<file path="config.mk">
export PLATFORM = ihp-sg13g2
export DESIGN_NAME = evm_ballot_controller
export DESIGN_NICKNAME = d
export VERILOG_FILES = /design/src/rtl/evm_ballot_controller.sv
export SDC_FILE = /design/constraint.sdc
export NUM_CORES = 1
export LEC_CHECK = 0
export ABC_AREA = 0
export BUFFER_PORTS_ARGS = -buffer_cell sg13g2_buf_1
export CORE_MARGIN = 20
export CORE_UTILIZATION = 55
export DETAILED_ROUTE_END_ITERATION = 16
export GPL_TIMING_DRIVEN = 0
export PLACE_DENSITY_LB_ADDON = 0.3
export REMOVE_ABC_BUFFERS = 1
export SLEW_MARGIN = 0
export SYNTH_ARGS = -nofsm -noshare
export SYNTH_HDL_FRONTEND = slang
export SYNTH_SLANG_ARGS = --single-unit
export TNS_END_PERCENT = 100
</file>
<file path="constraint.sdc">
create_clock -name clk -period 1.85 [get_ports clk]
set_clock_uncertainty 0.15 [all_clocks]
set_input_delay 0.37 -clock clk [delete_from_list [all_inputs] [get_ports clk]]
set_output_delay 0.37 -clock clk [all_outputs]
set_load 0.03 [all_outputs]
</file>
<file path="src/rtl/evm_ballot_controller.sv">
// rtl/evm_ballot_controller.sv - ballot sequencing controller for an electronic voting machine
//
// Purpose:
//   Sequences one poll: the officer opens the poll, then grants ballots one at a
//   time. Each armed ballot accepts exactly one single-button press and emits
//   one vote strobe. A close request that arrives mid-ballot is held until that
//   ballot finishes. After the close, the block stays sealed until reset.
//
// Ports:
//   clk          rising-edge clock
//   reset        synchronous active-high reset
//   poll_open    officer pulse, opens the poll (IDLE only)
//   poll_close   officer pulse, closes the poll (deferred while a ballot is in flight)
//   ballot_issue officer pulse, arms one ballot (READY only, buttons must be released)
//   btn          synchronised candidate buttons, one bit per candidate
//   vote_valid   one-cycle vote strobe to the counter datapath
//   vote_id      candidate index, valid with vote_valid
//   ballot_ready voter lamp, high while a ballot is armed
//   poll_active  high from poll open until poll close
//   poll_closed  high once the poll is sealed
//   multi_press  one-cycle pulse when a multi-button press is rejected
//   timeout      one-cycle pulse when an armed ballot expires
//   total_votes  saturating count of votes cast
//
// Build option:
//   EVM_TIMEOUT_EN  when defined, an armed ballot expires after TIMEOUT_CYCLES
//                   cycles without an accepted press; otherwise timeout is tied
//                   low and no counter exists.

module evm_ballot_controller #(
  parameter int NUM_CAND       = 10,
  parameter int TIMEOUT_CYCLES = 1000
) (
  input  logic                clk,
  input  logic                reset,
  input  logic                poll_open,
  input  logic                poll_close,
  input  logic                ballot_issue,
  input  logic [NUM_CAND-1:0] btn,
  output logic                vote_valid,
  output logic [3:0]          vote_id,
  output logic                ballot_ready,
  output logic                poll_active,
  output logic                poll_closed,
  output logic                multi_press,
  output logic                timeout,
  output logic [15:0]         total_votes
);

  // vote_id is 4 bits wide, and the expiry cycle is flagged one cycle early.
  // Together these fix the legal parameter ranges.
  if (NUM_CAND < 2 || NUM_CAND > 16 || TIMEOUT_CYCLES < 2) begin : g_bad_param
    $error("evm_ballot_controller: NUM_CAND must be 2..16 and TIMEOUT_CYCLES >= 2");
  end

  typedef enum logic [2:0] {
    S_IDLE,
    S_READY,
    S_ARMED,
    S_CAST,
    S_RELEASE,
    S_CLOSED
  } state_t;

  localparam logic [NUM_CAND-1:0] BTN_ONE = {{(NUM_CAND-1){1'b0}}, 1'b1};

  state_t      state_q, state_d;
  logic        close_pend_q, close_pend_d;
  logic [3:0]  vote_id_q, vote_id_d;
  logic        vote_valid_q, vote_valid_d;
  logic        multi_press_q, multi_press_d;
  logic        multi_prev_q, multi_prev_d;
  logic        ballot_ready_q, ballot_ready_d;
  logic        poll_active_q, poll_active_d;
  logic        poll_closed_q, poll_closed_d;
  logic [15:0] total_votes_q, total_votes_d;

  logic        btn_none;
  logic        btn_multi;
  logic        btn_one;
  logic [3:0]  btn_idx;
  logic        armed_expired;

  // Button decode: x & (x-1) clears the lowest set bit. If the result is
  // non-zero, two or more buttons are down.
  assign btn_none  = (btn == '0);
  assign btn_multi = ((btn & (btn - BTN_ONE)) != '0);
  assign btn_one   = !btn_none && !btn_multi;

  always_comb begin
    btn_idx = '0;
    for (int i = 0; i < NUM_CAND; i++) begin
      if (btn[i]) begin
        btn_idx = 4'(i);
      end
    end
  end

`ifdef EVM_TIMEOUT_EN
  localparam int TMO_W = $clog2(TIMEOUT_CYCLES + 1);

  logic [TMO_W-1:0] tmo_cnt_q, tmo_cnt_d;
  logic             timeout_q, timeout_d;

  // tmo_cnt holds (armed cycle number - 1). timeout is raised for the final
  // armed cycle. During that cycle the ballot is abandoned, whatever the buttons.
  always_comb begin
    tmo_cnt_d = '0;
    timeout_d = 1'b0;
    if (state_q == S_ARMED && !timeout_q && !btn_one) begin
      tmo_cnt_d = tmo_cnt_q + TMO_W'(1);
      if (tmo_cnt_q == TMO_W'(TIMEOUT_CYCLES - 2)) begin
        timeout_d = 1'b1;
      end
    end
  end

  always_ff @(posedge clk) begin
    if (reset) begin
      tmo_cnt_q <= '0;
      timeout_q <= 1'b0;
    end else begin
      tmo_cnt_q <= tmo_cnt_d;
      timeout_q <= timeout_d;
    end
  end

  assign armed_expired = timeout_q;
  assign timeout       = timeout_q;
`else
  assign armed_expired = 1'b0;
  assign timeout       = 1'b0;
`endif

  always_comb begin
    state_d       = state_q;
    close_pend_d  = close_pend_q;
    vote_id_d     = vote_id_q;
    vote_valid_d  = 1'b0;
    multi_press_d = 1'b0;
    multi_prev_d  = 1'b0;
    total_votes_d = total_votes_q;

    case (state_q)
      S_IDLE: begin
        if (poll_open) begin
          state_d = S_READY;
        end
      end

      S_READY: begin
        // Close wins over a simultaneous issue. A button still held from the
        // previous voter blocks arming, so it cannot become the next vote.
        if (poll_close) begin
          state_d = S_CLOSED;
        end else if (ballot_issue && btn_none) begin
          state_d = S_ARMED;
        end
      end

      S_ARMED: begin
        if (poll_close) begin
          close_pend_d = 1'b1;
        end
        if (armed_expired) begin
          state_d = (close_pend_q || poll_close) ? S_CLOSED : S_READY;
        end else if (btn_one) begin
          state_d      = S_CAST;
          vote_id_d    = btn_idx;
          vote_valid_d = 1'b1;
        end else if (btn_multi) begin
          // One pulse per multi-press episode, not one per cycle held.
          multi_prev_d  = 1'b1;
          multi_press_d = !multi_prev_q;
        end
      end

      S_CAST: begin
        if (poll_close) begin
          close_pend_d = 1'b1;
        end
        if (total_votes_q != 16'hFFFF) begin
          total_votes_d = total_votes_q + 16'd1;
        end
        state_d = S_RELEASE;
      end

      S_RELEASE: begin
        if (poll_close) begin
          close_pend_d = 1'b1;
        end
        if (btn_none) begin
          state_d = (close_pend_q || poll_close) ? S_CLOSED : S_READY;
        end
      end

      S_CLOSED: begin
        state_d = S_CLOSED;
      end

      default: begin
        state_d = S_IDLE;
      end
    endcase

    if (state_d == S_CLOSED || state_d == S_READY) begin
      close_pend_d = 1'b0;
    end

    // Status outputs are registered from the next state, so they line up with state_q.
    ballot_ready_d = (state_d == S_ARMED);
    poll_active_d  = (state_d == S_READY) || (state_d == S_ARMED) ||
                     (state_d == S_CAST)  || (state_d == S_RELEASE);
    poll_closed_d  = (state_d == S_CLOSED);
  end

  always_ff @(posedge clk) begin
    if (reset) begin
      state_q        <= S_IDLE;
      close_pend_q   <= 1'b0;
      vote_id_q      <= '0;
      vote_valid_q   <= 1'b0;
      multi_press_q  <= 1'b0;
      multi_prev_q   <= 1'b0;
      ballot_ready_q <= 1'b0;
      poll_active_q  <= 1'b0;
      poll_closed_q  <= 1'b0;
      total_votes_q  <= '0;
    end else begin
      state_q        <= state_d;
      close_pend_q   <= close_pend_d;
      vote_id_q      <= vote_id_d;
      vote_valid_q   <= vote_valid_d;
      multi_press_q  <= multi_press_d;
      multi_prev_q   <= multi_prev_d;
      ballot_ready_q <= ballot_ready_d;
      poll_active_q  <= poll_active_d;
      poll_closed_q  <= poll_closed_d;
      total_votes_q  <= total_votes_d;
    end
  end

  assign vote_valid   = vote_valid_q;
  assign vote_id      = vote_id_q;
  assign ballot_ready = ballot_ready_q;
  assign poll_active  = poll_active_q;
  assign poll_closed  = poll_closed_q;
  assign multi_press  = multi_press_q;
  assign total_votes  = total_votes_q;

endmodule

</file>
==> summary.md, run 1 <==
| Metric | Value |
|---|---|
| Final hold vios | 0 |
| MaxCap Viol Count | 0 |
| Status | complete, no violations |
| Core region area | 5378 um2 |
| Root Driver | buf_4 |
| Die ar. | 13270 um2 |
| RSZ-0062 raised after global routing | false |
| Final Wtd Congestion | 0.5248 |
| Sequential share of the synthesized area | 0.4729 |
| Antenna-violating nets left | 0 |
| Syn avg cell area | 15.62 um2 |
| N_diodes | 0 |
| Main area contributors after synthesis | dfrbpq_1, nor2_1, o21ai_1 |
| Worst-skew pair later-pin latency | 0.21 ns |
| DR vias/cell | 5.471 |
| Post-DP Area | 3582 um2 |
| Routed length per placed instance | 20.19 um |
| Tmin final | 1.533 ns |
| Max-fanout violation count | 0 |
| Startpoint types | flip-flop |
| Die Wd | 115.2 um |
| Row cnt | 19 |
| Tap cells | 0 |
| Starting Density | 0.5779 |
| Port Buf Inserts | 39 |
| Slew Viols, Final | 0 |
| Layout cell share with drive strength beyond 1 | 0.04676 |
| Total design power | 0.001295 W |
| Layout area overhead | 19.79% |
| Largest net degree at the start of global routing | 9 |
| Total Wirelength | 5612 um |
| Syn Std Cell Area | 3108 um2 |
| TritonCTS clock tree | done |
| I/O pin cnt | 41 |
| Final core utilization | 0.6923 |
| WS Path Type | flip-flop to flip-flop |
| Synthesized instance count | 199 |
| Hpwl dp | 4517 um |
| GR Util All Layers | 0.06317 |
| Pleak | 111.7 nW |
| First-pass GRT wire length | 8978 um |
| Worst VDD drop | 2214 uV |
| Worst setup EP type | flip-flop |
| Setup bufs post-CTS | 0 |
| Antenna violations before repair | 0 |
| Top cell type's share of synthesized area | 0.4729 |
| Slew margin rel. | 0.8636 |
| Final nets | 293 |
| Initial DRC Count | 93 |
| Final Cycle Share | 0.8288 |
| Total gr overflow | 0 |
| Synth unique cells | 29 |
| Post-CTS Hold Buffers | 0 |
| Die Y | 115.2 um |
| Post-Route Setup TNS | 0 ns |
| CTS sink count | 30 |
| Vias | 1521 |
| Final instance area | 3723 um2 |
| Largest buffer count on any clock path | 2 |
| TritonCTS buffer count | 9 |
| Area leader, netlist | dfrbpq_1 |
| Synthesis-stage register bit count | 30 |
| H-tree depth | 3 |
| Worst Max-Slew Pin Slew | 0.3420 ns |
| CP Data Required Time | 1.79 ns |
| Arrival time at the worst endpoint | 1.47 ns |
| Worst Hold Class | flip-flop to flip-flop |
| Yosys warns | 1 |
| Fillers | 292 |
| First-pass DRT Iterations | 4 |
| PwrDens | 347.9 nW/um2 |
| FMAX | 652.2 MHz |
| Setup Viol. Count Final | 0 |
| CTS clock-pin slew for the worst setup and hold paths | 0.04 ns |
| CP max FO | 6 |
| Post-route DRC | 0 |
| Number of global-route vias before repair | 1485 |
| PostCTS Resize Cnt | 0 |
-- metal layers --
metal | vias to the layer above | wire length [um] | track usage
Metal1 | 852 | - | -
Metal4 | 0 | 78 | 0
Metal3 | 24 | 2397 | 0.09386
Metal5 | - | 0 | 0
Metal2 | 645 | 3136 | 0.1680
-- Yosys cell counts (all sizes together) --
cell	n
a21o	2
a21oi	15
a221oi	7
and2	8
and3	5
buf	7
dfrbpq	30
inv	11
nand2	9
nand2b	4
nand3	11
nand3b	3
nand4	8
nor2	25
nor2b	2
nor3	10
nor4	5
o21ai	17
or2	4
or3	3
or4	2
tiehi	1
tielo	1
xnor2	2
xor2	7
-- report_power, final --
part | total (W) | internal [W] | switching (W)
logic | 0.0000776 | 0.0000247 | 0.0000529
registers | 0.000889 | 0.000886 | 0.00000254
clock network | 0.000329 | 0.000181 | 0.000148
-- sequential cells by signal, summed over array words and instances (netlist names) --
register,count
multi_prev_q,1
poll_active,1
state_q,3
vote_valid,1
close_pend_q,1
total_votes,16
poll_closed,1
vote_id,4
ballot_ready,1
multi_press,1
-- worst paths after layout --
| check | startpoint | end | slack (ns) | cells after the start |
|---|---|---|---|---|
| max | state_q[1] | total_votes[8] | 0.32 | 5 |
| min | multi_prev_q | multi_press | 0.10 | 1 |
| max reg2reg | state_q[1] | total_votes[8] | 0.32 | 5 |
| min reg2reg | multi_prev_q | multi_press | 0.10 | 1 |
-- area by class of cell --
| class | instances | area (um2) | share of cell area |
|---|---|---|---|
| Multi-Input combinational cell | 149 | 1493 | 0.4011 |
| Sequential cell | 30 | 1470 | 0.3947 |
| Timing Repair Buffer | 46 | 333.9 | 0.08967 |
| Tie cell | 31 | 225.0 | 0.06043 |
| Clock buffer | 9 | 130.6 | 0.03509 |
| Inverter | 11 | 59.88 | 0.01608 |
| Clock inverter | 2 | 10.89 | 0.002924 |
-- logic make-up after synthesis --
kind of cell           Yosys count  synth area share
AND/OR/NAND/NOR                 99            0.3041
AO/OA/AOI/OAI                   41            0.1343
XOR/XNOR                         9           0.04203
buffers and inverters           18           0.04203
flip-flops                      30            0.4729
other                            2          0.004670
-- cells in the final DEF, fill, tap and decap left out --
cell type,count
nand3b_1,3
xor2_1,7
or3_1,2
nand2b_1,4
buf_1,46
tiehi,30
nor2b_1,2
and2_1,8
or2_1,4
inv_1,13
and3_1,5
xnor2_1,2
a21o_1,2
nand2_1,9
or3_2,1
nor2_1,25
nand4_1,8
dfrbpq_1,30
tielo,1
a21oi_1,15
a221oi_1,7
nand3_1,11
nor4_1,2
or4_1,2
buf_4,9
o21ai_1,17
nor3_1,10
nor4_2,3
-- critical path: stages (launching register included) --
cell and delay, ns:
dfrbpq_1 0.24, nand3b_1 0.25, nor3_1 0.36, nand4_1 0.23, xor2_1 0.14, nor2_1 0.05
-- metrics by stage --
stage | hold slack, ns | cells | worst slack, ns
after CTS | 0.1026 | 278 | 0.3264
final | 0.1032 | 278 | 0.3167
after global placement | 0.07932 | 260 | 0.1222
after detailed placement | 0.09130 | 267 | 0.1170
after global routing | 0.1203 | 278 | 0.1954
after floorplan | 0.07481 | 221 | 0.4312
Note: power is estimated with default switching activity, not from simulation.
==> run 2, diff against run 1 <==
--- a/config.mk
+++ b/config.mk
@@ -8,7 +8,7 @@
 export ABC_AREA = 0
 export BUFFER_PORTS_ARGS = -buffer_cell sg13g2_buf_1
 export CORE_MARGIN = 20
-export CORE_UTILIZATION = 55
+export CORE_UTILIZATION = 49
 export DETAILED_ROUTE_END_ITERATION = 16
 export GPL_TIMING_DRIVEN = 0
 export PLACE_DENSITY_LB_ADDON = 0.3
==> constraint.sdc (replaced) <==
create_clock -name clk -period 1.3 [get_ports clk]
set_clock_uncertainty 0.15 [all_clocks]
set_input_delay 0.26 -clock clk [delete_from_list [all_inputs] [get_ports clk]]
set_output_delay 0.26 -clock clk [all_outputs]
set_load 0.03 [all_outputs]
==> summary.md, run 2 (same netlist as run 1, synthesis figures left out) <==
| Metric | Value |
|---|---|
| Largest net degree at the start of global routing | 9 (unchanged) |
| Worst setup EP type | flip-flop (unchanged) |
| Initial DRC Count | 125 (was 93) |
| Post-DP Area | 3574 um2 (was 3582 um2) |
| Internal | 0.001568 W (was 0.001092 W) |
| Final instance area | 4015 um2 (was 3723 um2) |
| Vias | 1675 (was 1521) |
| Pleak | 139.0 nW (was 111.7 nW) |
| Root Driver | buf_4 (unchanged) |
| Final Cycle Share | 1.004 |
| DR vias/cell | 5.510 (was 5.471) |
| Arrival time at the worst endpoint | 1.25 ns (was 1.47 ns) |
| CP endpoint | poll_active (was total_votes[8]) |
| GR Layer Usage Metal4 | 0 (unchanged) |
| Clk pwr share | 0.253 (was 0.254) |
| Metal2 GRT Util | 0.1660 (was 0.1680) |
| Critical path's largest stage delay | 0.25 ns (was 0.36 ns) |
| Status | finished with violations (was complete, no violations) |
| Switching power | 0.0003014 W (was 0.0002036 W) |
| Worst VDD drop | 4245 uV (was 2214 uV) |
| CP Data Required Time | 1.24 ns (was 1.79 ns) |
| Worst-path cell chain | buf_2 -> nor4_2 -> nand4_1 -> a221oi_1 -> nand3_1 -> a21oi_2 (was nand3b_1 -> nor3_1 -> nand4_1 -> xor2_1 -> nor2_1) |
| Routed length per placed instance | 19.88 um (was 20.19 um) |
| Largest register FFs | 16 (unchanged) |
| Place WS | -0.3027 ns (was 0.1170 ns) |
| Layout area overhead | 29.19% (was 19.79%) |
| GR Util All Layers | 0.06075 (was 0.06317) |
| Worst Hold Class | flip-flop to flip-flop (unchanged) |
| Number of global-route vias before repair | 1597 (was 1485) |
| MaxCap Viol Count | 0 (unchanged) |
| Fillers | 307 (was 292) |
| Core region area | 5988 um2 (was 5378 um2) |
| Buf/Inv on CP | 1 (was 0) |
| TritonCTS buffer count | 9 (unchanged) |
| Total Wirelength | 6043 um (was 5612 um) |
| WS Path Type | input pin to flip-flop (was flip-flop to flip-flop) |
| Antenna violations before repair | 0 (unchanged) |
| Slew Viols, Final | 0 (unchanged) |
| Failing checks | setup timing |
| Die Y | 119.6 um (was 115.2 um) |
| PwrDens | 465.5 nW/um2 (was 347.9 nW/um2) |
| Slew margin rel. | 0.8786 (was 0.8636) |
| First-pass GRT wire length | 9324 um (was 8978 um) |
| Die ar. | 14310 um2 (was 13270 um2) |
| Max-fanout violation count | 0 (unchanged) |
| Final nets | 319 (was 293) |
| Most common cell after layout, fill and taps aside | buf_1 (unchanged) |
| Slowest CP cell | nor4_2 (was nor3_1) |
| First-pass DRT Iterations | 4 (unchanged) |
| Busiest grt layer | Metal2 (unchanged) |
| Cell count of the worst reg-to-reg path | 7 (was 5) |
| Tap cells | 0 (unchanged) |
| Post-CTS Hold Buffers | 0 (unchanged) |
| Worst Max-Slew Pin Slew | 0.3045 ns (was 0.3420 ns) |
| Switching Share | 0.1613 (was 0.1572) |
| CP top delay family | simple AND/OR/NAND/NOR gates (unchanged) |
| Die Wd | 119.6 um (was 115.2 um) |
| Hpwl dp | 4416 um (was 4517 um) |
| CTS sink count | 30 (unchanged) |
| Commonest cells after routing, fill and taps aside | buf_1, tiehi, nor2_1 (was buf_1, dfrbpq_1, tiehi) |
| CP max FO | 5 (was 6) |
| Antenna-violating nets left | 0 (unchanged) |
| I/O pin cnt | 41 (unchanged) |
| Startpoint types | input pin (was flip-flop) |
| Post-route DRC | 0 (unchanged) |
| Largest buffer count on any clock path | 2 (unchanged) |
| Setup WS post-layout | -0.005719 ns (was 0.3167 ns) |
| Worst-skew pair later-pin latency | 0.22 ns (was 0.21 ns) |
| CTS clock-pin slew for the worst setup and hold paths | 0.04 ns (about the same) |
| Reg2reg end | total_votes[11] (was total_votes[8]) |
| FMAX | 765.9 MHz |
| Worst R2R Start | total_votes[3] (was state_q[1]) |
| Comb pwr share | 0.068 (was 0.060) |
| RSZ-0062 raised after global routing | true (was false) |
| Row cnt | 20 (was 19) |
| Setup crit start | btn[1] (was state_q[1]) |
| Starting Density | 0.5191 (was 0.5779) |
| H-tree depth | 3 (unchanged) |
| TritonCTS clock tree | done (unchanged) |
| N_diodes | 0 (unchanged) |
| Total gr overflow | 0 (unchanged) |
| Final Wtd Congestion | 0.5302 (was 0.5248) |
| Layout cell share with drive strength beyond 1 | 0.1349 (was 0.04676) |
| Sequential power share | 0.679 (was 0.686) |
| Final hold vios | 0 (unchanged) |
| Port Buf Inserts | 39 (unchanged) |
| Metal3 GRT Util | 0.08730 (was 0.09386) |
| WP depth | 6 (was 5) |
| Setup Viol. Count Final | 1 (was 0) |
| Reg2reg setup slack | 0.03 ns (was 0.32 ns) |
| Tmin final | 1.306 ns |
-- run 2: timing repair --
item	in CTS	in global routing
setup buffers	11	17
endpoints found under the setup margin	20	21
pin swaps	7	18
gates resized for setup	6	21
-- run 2: worst min path at each step --
| stage | from | to | slack, ns | cells past startpoint |
|---|---|---|---|---|
| 2_1_floorplan | multi_prev_q | multi_press | 0.07 | 1 |
| 3_3_place_gp | multi_prev_q | multi_press | 0.08 | 1 |
| 3_5_place_dp | multi_prev_q | multi_press | 0.08 | 1 |
| 4_1_cts | multi_prev_q | multi_press | 0.09 | 1 |
| 5_1_grt | multi_prev_q | multi_press | 0.10 | 1 |
| 6_report | multi_prev_q | multi_press | 0.09 | 1 |
-- run 2: power groups by stage --
stage | Clock (W) | Combinational [W] | Sequential [W]
after CTS | 0.000488 | 0.000111 | 0.00127
final | 0.000473 | 0.000127 | 0.00127
after global placement | 0 | 0.0000980 | 0.00128
after floorplan | 0 | 0.0000546 | 0.00129
after detailed placement | 0 | 0.000109 | 0.00128
after global routing | 0.000530 | 0.000141 | 0.00127
-- run 2: cell type report --
type | count | area [um2] | area share
tie | 31 | 225.0 | 0.05603
sequential | 30 | 1488 | 0.3705
multi-input combinational | 149 | 1537 | 0.3827
clock inverter | 2 | 10.89 | 0.002711
timing repair buffer | 72 | 564.3 | 0.1405
clock buffer | 9 | 130.6 | 0.03254
inverter | 11 | 59.88 | 0.01491
-- run 2: per-stage QoR --
stage | util | power [W] | setup TNS [ns] | instances | hold slack (ns)
2_1_floorplan | - | 0.001340 | -0.7042 | 221 | 0.07481
3_3_place_gp | 0.5897 | 0.001380 | -4.536 | 260 | 0.07998
3_5_place_dp | 0.5970 | 0.001387 | -4.274 | 266 | 0.07793
4_1_cts | 0.6409 | 0.001864 | 0 | 288 | 0.08834
5_1_grt | 0.6706 | 0.001939 | -0.3721 | 304 | 0.1043
6_report | 0.6706 | 0.001869 | -0.005719 | 304 | 0.08763
-- run 2: per-layer routing --
metal | vias up | routed length (um)
Metal1 | 908 | -
Metal4 | 0 | 140
Metal5 | - | 0
Metal3 | 33 | 2533
Metal2 | 734 | 3369
==> run 3, diff against run 2 <==
--- a/config.mk
+++ b/config.mk
@@ -5,7 +5,7 @@
 export SDC_FILE = /design/constraint.sdc
 export NUM_CORES = 1
 export LEC_CHECK = 0
-export ABC_AREA = 0
+export ABC_AREA = 1
 export BUFFER_PORTS_ARGS = -buffer_cell sg13g2_buf_1
 export CORE_MARGIN = 20
 export CORE_UTILIZATION = 49
==> summary.md, run 3 <==
| Metric | Value |
|---|---|
| Most common cell after layout, fill and taps aside | buf_1 (unchanged) |
| Die Y | 119.9 um (was 119.6 um) |
| Most common cell in the netlist | nand2_1 (was dfrbpq_1) |
| Syn Std Cell Area | 3132 um2 (was 3108 um2) |
| Top cell type's share of synthesized area | 0.4693 (was 0.4729) |
| PwrDens | 430.1 nW/um2 (was 465.5 nW/um2) |
| Antenna-violating nets left | 0 (unchanged) |
| Pleak | 128.9 nW (was 139.0 nW) |
| Post-CTS Hold Buffers | 0 (unchanged) |
| Root Driver | buf_4 (unchanged) |
| Placed Cells | 292 (was 266) |
| Total Wirelength | 6911 um (was 6043 um) |
| Startpoint types | flip-flop (was input pin) |
| Total gr overflow | 0 (unchanged) |
| Setup Viol. Count Final | 18 (was 1) |
| Yosys warns | 1 (unchanged) |
| Slew margin rel. | 0.9123 (was 0.8786) |
| Internal | 0.001565 W (was 0.001568 W) |
| Layout cell share with drive strength beyond 1 | 0.1994 (was 0.1349) |
| Max-fanout violation count | 0 (unchanged) |
| Post-route DRC | 0 (unchanged) |
| Tmin final | 1.818 ns (was 1.306 ns) |
| Failing checks | setup timing (unchanged) |
| Status | finished with violations (unchanged) |
| Sequential power share | 0.684 (was 0.679) |
| Metal2 GRT Util | 0.1873 (was 0.1660) |
| Slew Viols, Final | 0 (unchanged) |
| Synthesized instance count | 220 (was 199) |
| Worst Hold Class | input pin to flip-flop (was flip-flop to flip-flop) |
| Worst Hold Margin | 0.05741 ns (was 0.08763 ns) |
| Largest register FFs | 16 (unchanged) |
| Post-Route Setup TNS | -7.452 ns (was -0.005719 ns) |
| Worst-path cell chain | inv_4 -> nor3_2 -> nand4_1 -> nor3_2 -> nand4_1 -> nor3_2 -> nand3_1 -> buf_2 -> nand2_2 -> buf_8 -> nand2_2 -> a21oi_2 (was buf_2 -> nor4_2 -> nand4_1 -> a221oi_1 -> nand3_1 -> a21oi_2) |
| Vias | 1757 (was 1675) |
| Clk pwr share | 0.253 (about the same) |
| Worst VDD drop | 5217 uV (was 4245 uV) |
| Critical path's largest stage delay | 0.21 ns (was 0.25 ns) |
| Largest net degree at the start of global routing | 9 (unchanged) |
| Main area contributors after synthesis | dfrbpq_1, nand2_1, nor2_1 (was dfrbpq_1, nor2_1, o21ai_1) |
| Switching power | 0.0002923 W (was 0.0003014 W) |
| Busiest grt layer | Metal2 (unchanged) |
| Final hold vios | 0 (unchanged) |
| Sequential share of the synthesized area | 0.4693 (was 0.4729) |
| Synth unique cells | 27 (was 29) |
| Comb pwr share | 0.064 (was 0.068) |
| Syn avg cell area | 14.23 um2 (was 15.62 um2) |
| Final Wtd Congestion | 0.4883 (was 0.5302) |
| N_diodes | 0 (unchanged) |
| Row cnt | 20 (unchanged) |
| Post-synth top cells | nand2_1, nor2_1, dfrbpq_1 (was dfrbpq_1, nor2_1, o21ai_1) |
| Number of global-route vias before repair | 1730 (was 1597) |
| Worst path most repeated cell | nor3_2 |
| I/O pin cnt | 41 (unchanged) |
| MaxCap Viol Count | 0 (unchanged) |
| CTS sink count | 30 (unchanged) |
| Arrival time at the worst endpoint | 1.76 ns (was 1.25 ns) |
| Metal3 GRT Util | 0.09806 (was 0.08730) |
| DR vias/cell | 5.078 (was 5.510) |
| Antenna violations before repair | 0 (unchanged) |
| Non-filler cells, final | 346 (was 304) |
| Core region area | 6024 um2 (was 5988 um2) |
| GR Layer Usage Metal4 | 0.006725 (was 0) |
| Area leader, netlist | dfrbpq_1 (unchanged) |
| FMAX | 550.1 MHz (was 765.9 MHz) |
| Starting Density | 0.5199 (was 0.5191) |
| Slowest CP cell | dfrbpq_2 (was nor4_2) |
| Cell count of the worst reg-to-reg path | 12 (was 7) |
| H-tree depth | 3 (unchanged) |
| Worst Max-Slew Pin Slew | 0.2198 ns (was 0.3045 ns) |
| Die Wd | 119.9 um (was 119.6 um) |
| Largest buffer count on any clock path | 2 (unchanged) |
| Port Buf Inserts | 39 (unchanged) |
| Hold Startpoint | reset (was multi_prev_q) |
| Final core utilization | 0.7169 (was 0.6706) |
| TritonCTS buffer count | 9 (unchanged) |
| Setup WS post-layout | -0.5179 ns (was -0.005719 ns) |
| Die ar. | 14390 um2 (was 14310 um2) |
| Synthesis-stage register bit count | 30 (unchanged) |
| CP Data Required Time | 1.24 ns (about the same) |
| GR Util All Layers | 0.06986 (was 0.06075) |
| First-pass GRT wire length | 10710 um (was 9324 um) |
| Initial DRC Count | 58 (was 125) |
| Hpwl dp | 4531 um (was 4416 um) |
| Main synth FF type | dfrbpq_1 (unchanged) |
| Routed length per placed instance | 19.97 um (was 19.88 um) |
| TritonCTS clock tree | done (unchanged) |
| CTS clock-pin slew for the worst setup and hold paths | 0.04 ns (about the same) |
| Total design power | 0.001857 W (was 0.001869 W) |
| RSZ-0062 raised after global routing | true (unchanged) |
| Worst setup EP type | flip-flop (unchanged) |
| Switching Share | 0.1574 (was 0.1613) |
| CP max FO | 6 (was 5) |
| WS Path Type | flip-flop to flip-flop (was input pin to flip-flop) |
| Hold depth | 2 (was 1) |
| Tap cells | 0 (unchanged) |
| Worst R2R Start | total_votes[2] (was total_votes[3]) |
| Commonest cells after routing, fill and taps aside | buf_1, tiehi, dfrbpq_1 (was buf_1, tiehi, nor2_1) |
| First-pass DRT Iterations | 4 (unchanged) |
| Layout area overhead | 37.89% (was 29.19%) |
| Final Cycle Share | 1.398 (was 1.004) |
| Setup crit start | total_votes[2] (was btn[1]) |
| Final nets | 361 (was 319) |
| Worst-skew pair later-pin latency | 0.22 ns (about the same) |
-- run 3: changes by cell type in the layout (fill, tap and decap cells not counted), sizes merged, moves of 7 or more --
cell / change
xor2: -7
buf: +20
inv: +15
xnor2: +9
nand2: +26
nor2: +17
-- run 3: cell type report --
class	instances	area [um2]
fill	294	1706
clock inverter	2	10.89
clock buffer	9	130.6
tie	31	225.0
timing repair buffer	92	787.5
sequential	30	1477
inverter	26	174.2
multi-input combinational	156	1513
-- run 3: stage by stage --
step	worst slack (ns)	cell area [um2]
after floorplan	-0.8892	3275
after CTS	-0.5378	4160
final	-0.5179	4318
after detailed placement	-1.107	3631
after global routing	-0.6263	4318
after global placement	-1.147	3558
-- run 3: power groups by stage --
stage,Sequential (W),Combinational [W],Clock (W)
after global routing,0.00127,0.000135,0.000521
after detailed placement,0.00128,0.000100,0
after CTS,0.00127,0.000103,0.000480
after floorplan,0.00129,0.0000588,0
after global placement,0.00128,0.0000947,0
final,0.00127,0.000119,0.000469
-- run 3: worst paths after layout --
path	end	slack [ns]
worst max-delay path	total_votes[10]	-0.52
worst min-delay path	state_q[0]	0.06
worst max register to register	total_votes[10]	-0.52
worst min register to register	multi_press	0.10
-- run 3: kinds of logic (layout without fill, tap and decap cells) --
family,after synthesis,count (layout),share of synthesized area
AND/OR/NAND/NOR,116,116,0.3152
XOR/XNOR,11,11,0.05099
other,2,31,0.004635
buffers and inverters,32,129,0.07127
AO/OA/AOI/OAI,29,29,0.08861
flip-flops,30,30,0.4693
-- run 3: worst max-delay path: cells and delay by family, from the launching register on --
family                 cells  cell delay [ns]
DFF                        1             0.21
AOI/OAI and AO/OA          1             0.06
and+or+nand+nor            8             1.00
buffers and inverters      3             0.26
-- run 3: metal layers --
metal | up-vias | wire length, um
Metal2 | 746 | 3902
Metal4 | 0 | 344
Metal3 | 58 | 2663
Metal1 | 953 | -
Metal5 | - | 0
-- run 3: timing repair --
action / 4_1_cts / 5_1_grt
gates resized for setup: 20 / 32
setup buffers: 44 / 13
endpoints found under the setup margin: 24 / 28
pin swaps: 14 / 25
